<file path="src/rtl/dct_addr_pkg.sv">
// Shared definitions for the DCT transpose-buffer address sequencer:
// scan mode encodings and the sequencer state type.
package dct_addr_pkg;

    localparam logic [1:0] MODE_LIN = 2'b00;
    localparam logic [1:0] MODE_TRN = 2'b01;
    localparam logic [1:0] MODE_DIR = 2'b10;
    localparam logic [1:0] MODE_SRP = 2'b11;

    typedef enum logic [1:0] {
        ST_IDLE   = 2'd0,
        ST_SCAN   = 2'd1,
        ST_DIRECT = 2'd2
    } seq_state_e;

endpackage

</file>
<file path="src/rtl/onehot_dec.sv">
// Combinational binary-to-one-hot decoder with enable; output is all-zero
// when en is low.
module onehot_dec #(
    parameter int ADDR_W = 6
) (
    input  logic                     en,
    input  logic [ADDR_W-1:0]        bin,
    output logic [(1<<ADDR_W)-1:0]   onehot
);

    always_comb begin
        onehot = '0;
        if (en) onehot[bin] = 1'b1;
    end

endmodule

</file>
<file path="src/rtl/onehot_addr_sequencer.sv">
// Registered one-hot address sequencer for the 8x8 DCT transpose buffer:
// linear, transposed or direct access. Define ONEHOT_SEQ_SERPENTINE_EN to make mode 11 serpentine.
module onehot_addr_sequencer
    import dct_addr_pkg::*;
#(
    parameter int ADDR_W = 6,
    parameter int COL_W  = 3
) (
    input  logic                     clk,
    input  logic                     rst,
    input  logic                     start,
    input  logic [1:0]               mode,
    input  logic [ADDR_W-1:0]        dir_addr,
    input  logic                     dir_valid,
    input  logic                     adv,
    output logic [(1<<ADDR_W)-1:0]   sel,
    output logic                     sel_valid,
    output logic [ADDR_W-1:0]        addr,
    output logic                     busy,
    output logic                     frame_done
);

    localparam int                N    = 1 << ADDR_W;
    localparam logic [ADDR_W-1:0] LAST = {ADDR_W{1'b1}};

    generate
        if (ADDR_W != 2 * COL_W) begin : g_bad_params
            $error("onehot_addr_sequencer: transposed scan needs ADDR_W == 2*COL_W");
        end
    endgenerate

    function automatic logic [ADDR_W-1:0] map_addr(input logic [1:0] md,
                                                   input logic [ADDR_W-1:0] c);
        logic [ADDR_W-1:0] r;
        r = c;
        case (md)
            MODE_TRN: r = {c[COL_W-1:0], c[ADDR_W-1:COL_W]};
`ifdef ONEHOT_SEQ_SERPENTINE_EN
            // odd rows run their columns backwards
            MODE_SRP: r = {c[ADDR_W-1:COL_W], c[COL_W] ? ~c[COL_W-1:0] : c[COL_W-1:0]};
`endif
            default:  r = c;
        endcase
        return r;
    endfunction

    seq_state_e              state_q, state_d;
    logic [ADDR_W-1:0]       cnt_q, cnt_d, cnt_inc;
    logic [1:0]              mode_q, mode_d;
    logic [ADDR_W-1:0]       addr_p0, addr_p1;
    logic                    vld_p0, vld_p1;
    logic [N-1:0]            sel_p0, sel_p1;
    logic                    last_acc;

    assign cnt_inc = cnt_q + ADDR_W'(1);

    // p0: next strobe address/valid from the control state and handshake
    always_comb begin
        state_d  = state_q;
        cnt_d    = cnt_q;
        mode_d   = mode_q;
        addr_p0  = addr_p1;
        vld_p0   = vld_p1;
        last_acc = 1'b0;
        case (state_q)
            ST_IDLE: begin
                if (mode == MODE_DIR && dir_valid) begin
                    state_d = ST_DIRECT;
                    mode_d  = mode;
                    addr_p0 = dir_addr;
                    vld_p0  = 1'b1;
                end else if (mode != MODE_DIR && start) begin
                    state_d = ST_SCAN;
                    mode_d  = mode;
                    cnt_d   = '0;
                    addr_p0 = map_addr(mode, '0);
                    vld_p0  = 1'b1;
                end
            end
            ST_SCAN: begin
                if (adv) begin
                    if (cnt_q == LAST) begin
                        last_acc = 1'b1;
                        state_d  = ST_IDLE;
                        cnt_d    = '0;
                        addr_p0  = '0;
                        vld_p0   = 1'b0;
                    end else begin
                        cnt_d   = cnt_inc;
                        addr_p0 = map_addr(mode_q, cnt_inc);
                    end
                end
            end
            ST_DIRECT: begin
                if (adv) begin
                    state_d = ST_IDLE;
                    addr_p0 = '0;
                    vld_p0  = 1'b0;
                end
            end
            default: begin
                state_d = ST_IDLE;
                cnt_d   = '0;
                addr_p0 = '0;
                vld_p0  = 1'b0;
            end
        endcase
    end

    onehot_dec #(.ADDR_W(ADDR_W)) u_dec (
        .en     (vld_p0),
        .bin    (addr_p0),
        .onehot (sel_p0)
    );

    // p1: registered strobe presented downstream
    always_ff @(posedge clk) begin
        if (rst) begin
            state_q <= ST_IDLE;
            cnt_q   <= '0;
            mode_q  <= MODE_LIN;
            addr_p1 <= '0;
            vld_p1  <= 1'b0;
            sel_p1  <= '0;
        end else begin
            state_q <= state_d;
            cnt_q   <= cnt_d;
            mode_q  <= mode_d;
            addr_p1 <= addr_p0;
            vld_p1  <= vld_p0;
            sel_p1  <= sel_p0;
        end
    end

    assign sel        = sel_p1;
    assign addr       = addr_p1;
    assign sel_valid  = vld_p1;
    assign busy       = (state_q != ST_IDLE);
    assign frame_done = last_acc & ~rst;

endmodule

</file>
<file path="config.mk">
export PLATFORM = asap7
export DESIGN_NAME = onehot_addr_sequencer
export DESIGN_NICKNAME = d
export VERILOG_FILES = /design/src/rtl/dct_addr_pkg.sv /design/src/rtl/onehot_dec.sv /design/src/rtl/onehot_addr_sequencer.sv
export SDC_FILE = /design/constraint.sdc
export NUM_CORES = 1
export LEC_CHECK = 0
export BUFFER_PORTS_ARGS = -buffer_cell BUFx2_ASAP7_75t_R
export CAP_MARGIN = 10
export CORE_MARGIN = 1
export CORE_UTILIZATION = 55
export CORNER = BC
export DETAILED_ROUTE_END_ITERATION = 10
export PLACE_DENSITY = 0.81
export REMOVE_ABC_BUFFERS = 1
export SLEW_MARGIN = 20
export SYNTH_ARGS = -nofsm -noshare
export SYNTH_HDL_FRONTEND = slang
export SYNTH_SLANG_ARGS = --single-unit
</file>
<file path="constraint.sdc">
# times in ps, capacitances in fF
create_clock -name clk -period 650 [get_ports clk]
set_input_delay 32.5 -clock clk [delete_from_list [all_inputs] [get_ports clk]]
set_output_delay 32.5 -clock clk [all_outputs]
set_load 0.5 [all_outputs]
</file>
==> run summary, run 1 <==
The placeable core region is 89.8 sq um. The highest ir drop seen on vdd came out at 2410 uV. The flow ran to the end, and the final reports show no timing, DRC or antenna violations. Summed over all layers, the routed wires come to 883 um. The power density relative to cell area is 6960 mW/mm^2. The share of power burned in the clock network is 33.9%. STA classifies the critical path endpoint as a register. The proportion of layout cells with a drive suffix above 1 came out at 40.9%.

The most critical setup path has its endpoint at sel[5]$_SDFF_PP0_. In this run the tool buffered the top-level ports with 85 buffer cells. The final-report setup violation count is 0. The global routing M4 resource utilization is 2.82%. For this block, the initial DRC count from the detailed router was 99.

The worst path needs 334 ps of the cycle, external delays included. The cell-internal power is 275 uW. The initial utilization of the core area, before any placement, comes to 55.9%. The overall die width came out at 11.6 um. The final routed DRC violation total is 0.

The cell area after synthesis is 50.2 sq um. In this run the worst setup path begins at cnt_q[1]$_SDFFE_PP0P_. The total number of H-tree levels came out at 3. The fraction of the yosys area taken by sequential cells came out at 47.0%. After layout, the worst path uses 51.4% of the clock period.

The register share of total power came out at 49.6%. The worst register-to-register path begins at cnt_q[1]$_SDFFE_PP0P_. TritonCTS built the clock tree. Clock latency on the worst-skew pair, taken at its later pin, is 50 ps. Counting the fill cells in the layout gives 438. In this run the remaining antenna-violating nets after routing total 0. Setup repair after global routing left no endpoint under its margin.

Across all register-to-register paths, the minimum setup slack is 316 ps. STA classifies the critical path startpoint as a register. Clock tree synthesis selected as its root buffer the cell BUFx2. The number of buffers created by CTS is 9.

The wire length of the first global-routing pass is 1430 um. The worst-path cell with the longest stage delay is AOI221x1. The busiest metal layer after global routing is M2. The number of sinks handled by clock tree synthesis came out at 81. The pin count of the biggest net entering global routing came out at 34.

The M2 layer usage reported by global route came out at 18.4%. The setup fix buffers added after clock tree synthesis is 0. The type of the worst setup path is reg -> reg.

The slew at the pin with the worst max-slew slack is 238 ps. The critical path runs through a total of 6 cells. After synthesis, the share of flip-flops with an asynchronous set or reset is 0%.

The sum of overflow across all layers after global routing is 0. The height of the die came out at 11.6 um. The global-route usage over all layers is 8.04%.

The number of hold buffers added after CTS was 1. The biggest area consumer among synthesized cells is DFFHQNx1. The max capacitance violation total is 0. The sum of negative setup slack came out at 0 ps.

Counting along the longest clock path gives a buffer depth of 2. At the end of routability-driven placement, the weighted congestion stood at 0.510. The net count of the finished layout is 453.

The register bit count reported by yosys is 81. The worst register-to-register path has a depth of 6. The maximum cell stage delay along the critical path is 101 ps. The worst register-to-register path ends at sel[5]$_SDFF_PP0_. The number of diodes added for antenna fixing is 0. The die covers 134 sq um. Clock-pin slew was measured on the worst setup and hold paths at 36 ps. After synthesis, the largest area contributor takes up 47.0% of total cell area.

The number of gates resized after cts is 0. The required time of the critical path came out at 687 ps. The classification of the worst-slack hold path is in -> reg. The count of cell types in the netlist is 43. For this design the top-level I/O count stands at 86. The gate family responsible for the most delay along the worst path is simple AND/OR/NAND/NOR gates.

The cell count after synthesis came out at 373. The total cell area at the placement stage is 55.2 sq um. The worst pin sits at a relative slew slack of 25.5%. The static leakage is 0.0351 uW.

The number of global-route vias before repair is 3116. The number of iterations in the first detailed-routing pass came out at 4. The number of warnings reported in the yosys synthesis log is 1. The final hold violation count came out at 0.

The detailed-route vias per instance came out at 6.59. The upper clock frequency limit came out at 3000 MHz. The post-route cell area is 57.4 sq um.

For this run, global-route usage on M3 was measured as 15.5%. In this run the power spent charging and discharging nets is 125 uW. Walking the worst path, the cells encountered are OR3x2, OR2x2, NAND2x2, NOR2x1, AOI221x1, AND4x2. Per report_power, the combinational group accounts for 16.5% of the total. The clock skew after layout is 6.16 ps. The number of max-slew violations in the final report is 0. The HPWL after detailed placement is 641 um. Sorting the synthesized cells by area gives the leading types as DFFHQNx1 (47%), AND4x1 (7.7%), INVx1 (7.5%).

The routed length per placed instance is 1.71 um. The per-instance average area after synthesis is 0.135 sq um. STA puts the critical path data arrival time at 371 ps.

The total via count after detailed routing came out at 3393. The buffering stage count on the worst path with inverters included is 0. After floorplanning, the core was divided into 35 placement rows. The worst-path maximum fanout is 32. The area added between synthesis and finish is 14.2%.

The most used flip-flop cell after synthesis is DFFHQNx1. The switching portion of total power is 31.3%.
state kept, by name, indices dropped and copies added, names as in the netlist:
name,flops
addr,6
mode_q,2
cnt_q,6
state_q,2
sel_valid,1
sel,64
metal layers:
layer,wire (um),part of all wire (%)
M2,343,39
M5,33,3.7
M6,0,0
M4,93,11
M7,0,0
M3,412,47
how the worst min path moves through the flow:
stage,cells past startpoint,start,to
floorplan,1,rst,addr[4]$_SDFF_PP0_
global placement,2,rst,cnt_q[5]$_SDFFE_PP0P_
detailed placement,2,rst,cnt_q[5]$_SDFFE_PP0P_
CTS,2,mode[1],mode_q[1]$_SDFFE_PP0P_
global route,2,mode[1],mode_q[1]$_SDFFE_PP0P_
finish,2,mode[1],mode_q[1]$_SDFFE_PP0P_
synth_stat cells (all sizes together), types with 6 or more instances:
master	count
OR3	12
OA211	7
BUF	30
INV	88
NAND2	9
AO21	6
AND2	15
NOR2	8
DFFHQN	81
OA21	6
AND4	67
area by class of cell:
| class | count | area (sq um) | area share, % |
|---|---|---|---|
| clock inverters | 5 | 0.816 | 1.42 |
| inverters | 88 | 3.89 | 6.79 |
| well taps | 70 | 2.04 | 3.56 |
| clock buffers | 11 | 1.33 | 2.31 |
| repair buffers | 86 | 6.27 | 10.9 |
| multi-input cells | 174 | 19.4 | 33.8 |
| flip-flops and latches | 81 | 23.6 | 41.2 |
power by group through the flow:
stage	logic (uW)	registers (uW)	clock network, uW
final	66.1	198	135
after floorplan	53.1	205	0
after global placement	65.2	205	0
after detailed placement	65.7	206	0
after global routing	69.1	199	141
after CTS	66.0	198	135
through the flow:
step                hold WS [ps]  util, %  total power, uW  setup slack (ps)  cells
finish                      2.88     63.9              400               316    515
global route               0.130     63.9              409               303    515
CTS                         2.29     63.9              400               320    515
detailed placement          50.5     61.4              271               324    498
global placement            51.0     61.4              271               329    498
floorplan                   27.2        -              258               349    343
cell families after synthesis:
group | Yosys count | share of synthesized area, %
compound gates | 45 | 11.2
xor+xnor | 3 | 0.987
fa+ha+maj | 2 | 0.522
buf+inv | 118 | 14.4
flops | 81 | 47.0
simple gates | 124 | 25.9
cell usage in the layout, fill, tap and decap left out, types with 3 or more instances in the layout:
master     n
DFFHQNx1  81
OA211x2    7
OA21x2     6
NAND2x1    7
AND4x1    38
OR3x1      6
AND2x2    14
INVx6      3
AND3x1     4
AOI21x1    4
OR3x2      4
OAI21x1    4
OA33x2     4
INVx1     86
NOR2x1     7
AND4x2    29
AO21x1     5
AO32x1     3
BUFx2     95
NOR3x1     4
Note: power is estimated with default switching activity, not from simulation.
==> run 2, diff against run 1 <==
==> constraint.sdc (replaced) <==
# times in ps, capacitances in fF
create_clock -name clk -period 345 [get_ports clk]
set_input_delay 17.25 -clock clk [delete_from_list [all_inputs] [get_ports clk]]
set_output_delay 17.25 -clock clk [all_outputs]
set_load 0.5 [all_outputs]
==> run summary, run 2 (synthesized netlist as in run 1, its figures left out) <==
The first global-routing pass estimated 1420 um of wire. The worst-path maximum fanout is 16. The number of placed cells counting well taps came out at 499.

The number of max-slew violations in the final report came out at 0. The number of global-route vias before repair is 3053. Summed over all cells, the static leakage comes to 0.0356 uW.

The upper clock frequency limit came out at 3630 MHz. The number of hold buffers added after cts is 7. The detailed-route vias per instance is 6.46. The type of the worst setup path is reg -> reg. The number of gates resized after cts is 0. Measured against its own limit, the worst slew margin works out to 63.7%.

Excluding fillers, the count of instances in the completed layout stands at 524. In the layout the commonest cells are BUFx2 (103), INVx1 (86), DFFHQNx1 (81). The min-delay analysis places its worst path in the category in -> reg. The setup fix buffers added after clock tree synthesis is 0. The design draws 755 uW.

The CTS tree is built. The flow ran to the end, and the final reports show no timing, DRC or antenna violations. The final net count is 462. For this design the top-level I/O count stands at 86. At the worst endpoint, the required time is 384 ps. The critical path data arrival time came out at 315 ps. Clock latency on the worst-skew pair, taken at its later pin, is 50 ps.

The number of diodes added for antenna fixing came out at 0. Port buffering added 85 buffers. For the final routed database, the setup TNS stands at 0 ps. The pin count of the biggest net entering global routing came out at 34. The final hold violation count is 0.

The cell sitting at the root of the clock tree is a BUFx2. The HPWL after detailed placement is 646 um. For this design, the sink count on the clock tree is 81. The die area is 134 sq um. The floorplan row count came out at 35. The power density relative to cell area came out at 12900 mW/mm^2.

The total via count after detailed routing is 3383. Setup repair after global routing left no endpoint under its margin. The startpoint type of the worst setup path is a register.

The total number of H-tree levels is 3. Once detail routing completed, the nets flagged for antenna violations numbered 0. The max capacitance violation total came out at 0. Setup violations remaining at the end of the flow were counted as 0. Counting along the longest clock path gives a buffer depth of 2. The slew at the pin with the worst max-slew slack is 116 ps.

The flip-flop count of the largest register after layout came out at 64. Global routing consumed, over all layers together, 8.15% of the routing resources. In the finished design, the share of the clock period the worst path needs comes to 79.8%. The M2 layer usage reported by global route is 17.5%.

For this block, the routed nets add up to 892 um of wire. The count of routing violations after the opening detailed-route iteration came out at 63. The global routing M4 resource utilization came out at 2.94%. The worst setup path is captured at a register.

Global routing used 16.4% of the available M3 tracks. The final routed DRC violation total came out at 0. The highest ir drop seen on vdd came out at 4420 uV. The height of the die came out at 11.6 um. The overall die width is 11.6 um. The global routing stage identified its most utilized layer as M2. Dividing the detail-routed wire length by the instance count gives 1.70 um.

The post-route minimum period is 275 ps. The proportion of layout cells with a drive suffix above 1 is 42.1%. The clock skew after layout came out at 4.90 ps. The placer congestion estimate came out at 0.515. The number of iterations in the first detailed-routing pass came out at 4. The initial utilization of the core area, before any placement, comes to 55.9%. The number of buffers created by CTS is 9. The placeable core region came out at 89.8 sq um. The sum of overflow across all layers after global routing came out at 0. Leaving out fill and tap cells, the most frequent cell in the layout is BUFx2.

The area added between synthesis and finish is 16.7%. Clock-pin slew was measured on the worst setup and hold paths at 34 ps.
==> run 2: metal layers <==
| layer | routed length (um) | up-vias |
|---|---|---|
| M1 | - | 1405 |
| M2 | 337 | 1711 |
| M3 | 425 | 220 |
| M4 | 92 | 47 |
| M5 | 37 | 0 |
| M6 | 0 | 0 |
| M7 | 0 | - |
==> run 2: area by class of cell <==
cell class / instances / area, sq um
Fill cell: 434 / 31.2
Sequential cell: 81 / 23.6
Multi-Input combinational cell: 174 / 19.4
Timing Repair Buffer: 95 / 6.94
Inverter: 88 / 3.89
Tap cell: 70 / 2.04
Clock inverter: 5 / 1.41
Clock buffer: 11 / 1.33
==> run 2: path summary, 6_finish.rpt <==
kind,from,end,slack [ps],depth (start not counted)
hold reg to reg,cnt_q[5]$_SDFFE_PP0P_,cnt_q[5]$_SDFFE_PP0P_,53,2
hold / removal,rst,cnt_q[5]$_SDFFE_PP0P_,6,4
setup / recovery,state_q[0]$_SDFFE_PP0P_,sel[30]$_SDFF_PP0_,70,6
setup reg to reg,state_q[0]$_SDFFE_PP0P_,sel[30]$_SDFF_PP0_,70,6
==> run 2: worst max-delay path: stages (launching register included) <==
cell and delay [ps]:
DFFHQNx1 64, INVx3 15, AND3x1 36, NAND2x2 22
OR3x2 36, AOI211x1 53, AND4x2 32
==> run 2: per-stage QoR <==
stage          area, sq um  worst slack (ps)  hold slack, ps  utilization, %
2_1_floorplan         46.9              44.3            12.0               -
4_1_cts               58.5              72.9           0.337            65.1
6_report              58.6              69.6            5.88            65.3
5_1_grt               58.6              61.7            3.46            65.3
3_5_place_dp          55.2              75.2            34.9            61.5
3_3_place_gp          55.2              81.0            35.0            61.5
==> run 2: power by group <==
part	switching [uW]	internal, uW	leakage [uW]
sequential	8.84	365	0.0133
combinational	82.0	45.1	0.0207
clock	145	110	0.00156
total	236	519	0.0356
==> run 3, diff against run 2 <==
==> constraint.sdc (replaced) <==
# times in ps, capacitances in fF
create_clock -name clk -period 270 [get_ports clk]
set_input_delay 13.5 -clock clk [delete_from_list [all_inputs] [get_ports clk]]
set_output_delay 13.5 -clock clk [all_outputs]
set_load 0.5 [all_outputs]
==> run summary, run 3 (synthesized netlist as in run 1, its figures left out) <==
The final hold violation count is 0. The power share of the combinational group came out at 17.6%. The cell-internal power is 670 uW.

In this run the static leakage power is 0.0368 uW. The detailed-route vias per instance came out at 6.51. The number of max-slew violations in the final report came out at 0. The overall die width is 11.6 um. In the layout the commonest cells are BUFx2 (104), INVx1 (86), DFFHQNx1 (81). The critical path goes through OR3x2, AND4x2, OR4x1, OA211x2, NOR2x2, BUFx6f, AND4x2. The reported net switching power came out at 305 uW. The maximum buffer depth of the clock tree is 2. STA classifies the critical path endpoint as a register.

The relative max-transition margin is 74.7%. In this run the number of H-tree levels came out at 3. The global routing M4 resource utilization is 2.56%. The number of iterations in the first detailed-routing pass came out at 3. The max capacitance violation total came out at 0. The register with the most flip-flops in the layout has 64 of them. The CTS clock-pin slew for the worst setup and hold paths is 34 ps.

The depth of the most critical reg-to-reg path came out at 7. The wire length reported by the detailed router came out at 903 um. The worst setup path is launched from a register. The wire length of the first global-routing pass is 1460 um.

The routed length per placed instance came out at 1.69 um. The final net count is 471. The start point of the worst min-delay path is rst. The sum of overflow across all layers after global routing is 0. The global-route usage over all layers came out at 8.28%.

The worst-path maximum fanout came out at 32. 86 I/O pins were placed. The worst hold path terminates at cnt_q[5]$_SDFFE_PP0P_. The upper clock frequency limit is 3890 MHz.

The number of placed cells counting well taps came out at 507. The HPWL after detailed placement is 641 um. Before CTS, the worst setup slack after placement is 20.1 ps.

The worst-case setup margin in the final layout came out at 13.0 ps. Along the worst hold path, the cell count comes to 4. The worst setup path is of the reg -> reg kind. The cell repeated most along the worst path is AND4x2.

The worst-path cell with the longest stage delay is DFFHQNx1. The height of the die came out at 11.6 um. After layout, the worst path uses 95.2% of the clock period. The finished layout holds 533 standard cells, fillers aside. The critical path data arrival time came out at 296 ps. The critical path crosses 7 cells after its start point. The post-route netlist has 43.2% of its cells at a drive strength greater than 1. The library cell used most frequently in the layout, excluding fill and tap cells, is BUFx2.

The count of routing violations after the opening detailed-route iteration came out at 120. The utilization after layout came out at 66.3%. The die area is 134 sq um. At the worst endpoint, the required time is 309 ps.

The number of inserted filler cells in the final layout is 450. The run finished with clean final reports. Clock tree synthesis selected as its root buffer the cell BUFx2. Relative to the synthesized area, the layout overhead comes to 18.6%. The clock arrives with 5.44 ps of skew. The number of gates resized after cts is 0. The floorplan has 35 rows.

Setup repair after global routing left no endpoint under its margin. The total via count after detailed routing is 3471. The M3 routing resource usage after global routing came out at 16.4%. The setup slack of the worst register-to-register path came out at 13 ps.

The register share of total power came out at 48.9%. The final-report setup violation count is 0. The clock network burns 33.5% of the power.

In the routed design, unresolved DRC markers number 0. The min-delay analysis places its worst path in the category in -> reg. For the pin with the worst max-slew slack, the measured transition is 81.0 ps. The placer congestion estimate is 0.511.

On the worst path, the slowest cell contributes a delay of 61 ps. The placeable core region came out at 89.8 sq um. The buffering stage count on the worst path with inverters included came out at 1. The M2 layer usage reported by global route came out at 18.5%. Entering global routing, the biggest net connects 34 pins. The initial cell density of the core came out at 55.9%. The switching portion of total power is 31.3%. The CTS tree is built.

The number of sinks handled by clock tree synthesis is 81. The post-route minimum period is 257 ps. The quantity of I/O buffers inserted on ports is 85.

The highest ir drop seen on vdd is 5320 uV. The number of global-route vias before repair is 3151. The worst register-to-register path ends at sel[13]$_SDFF_PP0_. The layer flagged by global routing as most heavily used is M2. 0 antenna diodes ended up in the layout. Power spread over the standard cell area amounts to 16400 mW/mm^2. The number of buffers created by CTS came out at 9. The clock latency on the worst-skew pair is 50 ps. The gate family responsible for the most delay along the worst path is simple AND/OR/NAND/NOR gates. The startpoint of the most critical register-to-register path is cnt_q[0]$_SDFFE_PP0P_. The count of nets left with antenna violations once routing finished came out at 0.
-- run 3: changes by cell type in the layout (fill, tap and decap cells not counted) --
cell / previous run / this run
BUFx6f: 0 / 3
BUFx2: 103 / 104
BUFx3: 1 / 6
-- run 3: power groups by stage --
stage	clock, uW	sequential (uW)	combinational, uW
2_1_floorplan	0	494	128
3_3_place_gp	0	494	166
3_5_place_dp	0	494	167
4_1_cts	328	476	171
5_1_grt	340	477	179
6_report	327	476	172
-- run 3: stage by stage --
step           setup TNS (ps)  total power [uW]  cell area, sq um  hold slack (ps)
2_1_floorplan            -821               622              46.9             8.23
3_3_place_gp                0               660              56.1             31.2
3_5_place_dp                0               661              56.1             31.3
4_1_cts                     0               975              59.5            0.529
5_1_grt                     0               996              59.6            0.977
6_report                    0               975              59.6             3.36
-- run 3: cell type report --
| type | count | area (sq um) | area share [%] |
|---|---|---|---|
| clock inverters | 5 | 1.41 | 2.37 |
| inverters | 88 | 3.89 | 6.53 |
| well taps | 70 | 2.04 | 3.43 |
| multi-input cells | 174 | 19.4 | 32.6 |
| flip-flops and latches | 81 | 23.6 | 39.6 |
| clock buffers | 11 | 1.33 | 2.23 |
| repair buffers | 104 | 7.89 | 13.2 |
-- run 3: worst reg2reg max path, stage by stage, from the launching register on --
cell and delay [ps]:
DFFHQNx1 61, OR3x2 42, AND4x2 19, OR4x1 26, OA211x2 35, NOR2x2 9
BUFx6f 20, AND4x2 37
-- run 3: worst max path at each step --
stage | start | to
2_1_floorplan | cnt_q[3]$_SDFFE_PP0P_ | sel[16]$_SDFF_PP0_
3_3_place_gp | cnt_q[0]$_SDFFE_PP0P_ | sel[31]$_SDFF_PP0_
3_5_place_dp | cnt_q[0]$_SDFFE_PP0P_ | sel[31]$_SDFF_PP0_
4_1_cts | cnt_q[0]$_SDFFE_PP0P_ | sel[5]$_SDFF_PP0_
5_1_grt | cnt_q[0]$_SDFFE_PP0P_ | sel[23]$_SDFF_PP0_
6_report | cnt_q[0]$_SDFFE_PP0P_ | sel[13]$_SDFF_PP0_
-- run 3: layer usage --
metal,routed length [um],up-vias,share of wire [%]
M1,-,1423,-
M2,351,1785,39
M3,428,214,47
M4,87,49,9.6
M5,36,0,4.0
M6,0,0,0
M7,0,-,0
-- run 3: what timing repair did --
item | 4_1_cts | 5_1_grt
hold endpoints to repair | 9 | 1
hold buffers | 9 | 1
setup buffers | 0 | 0
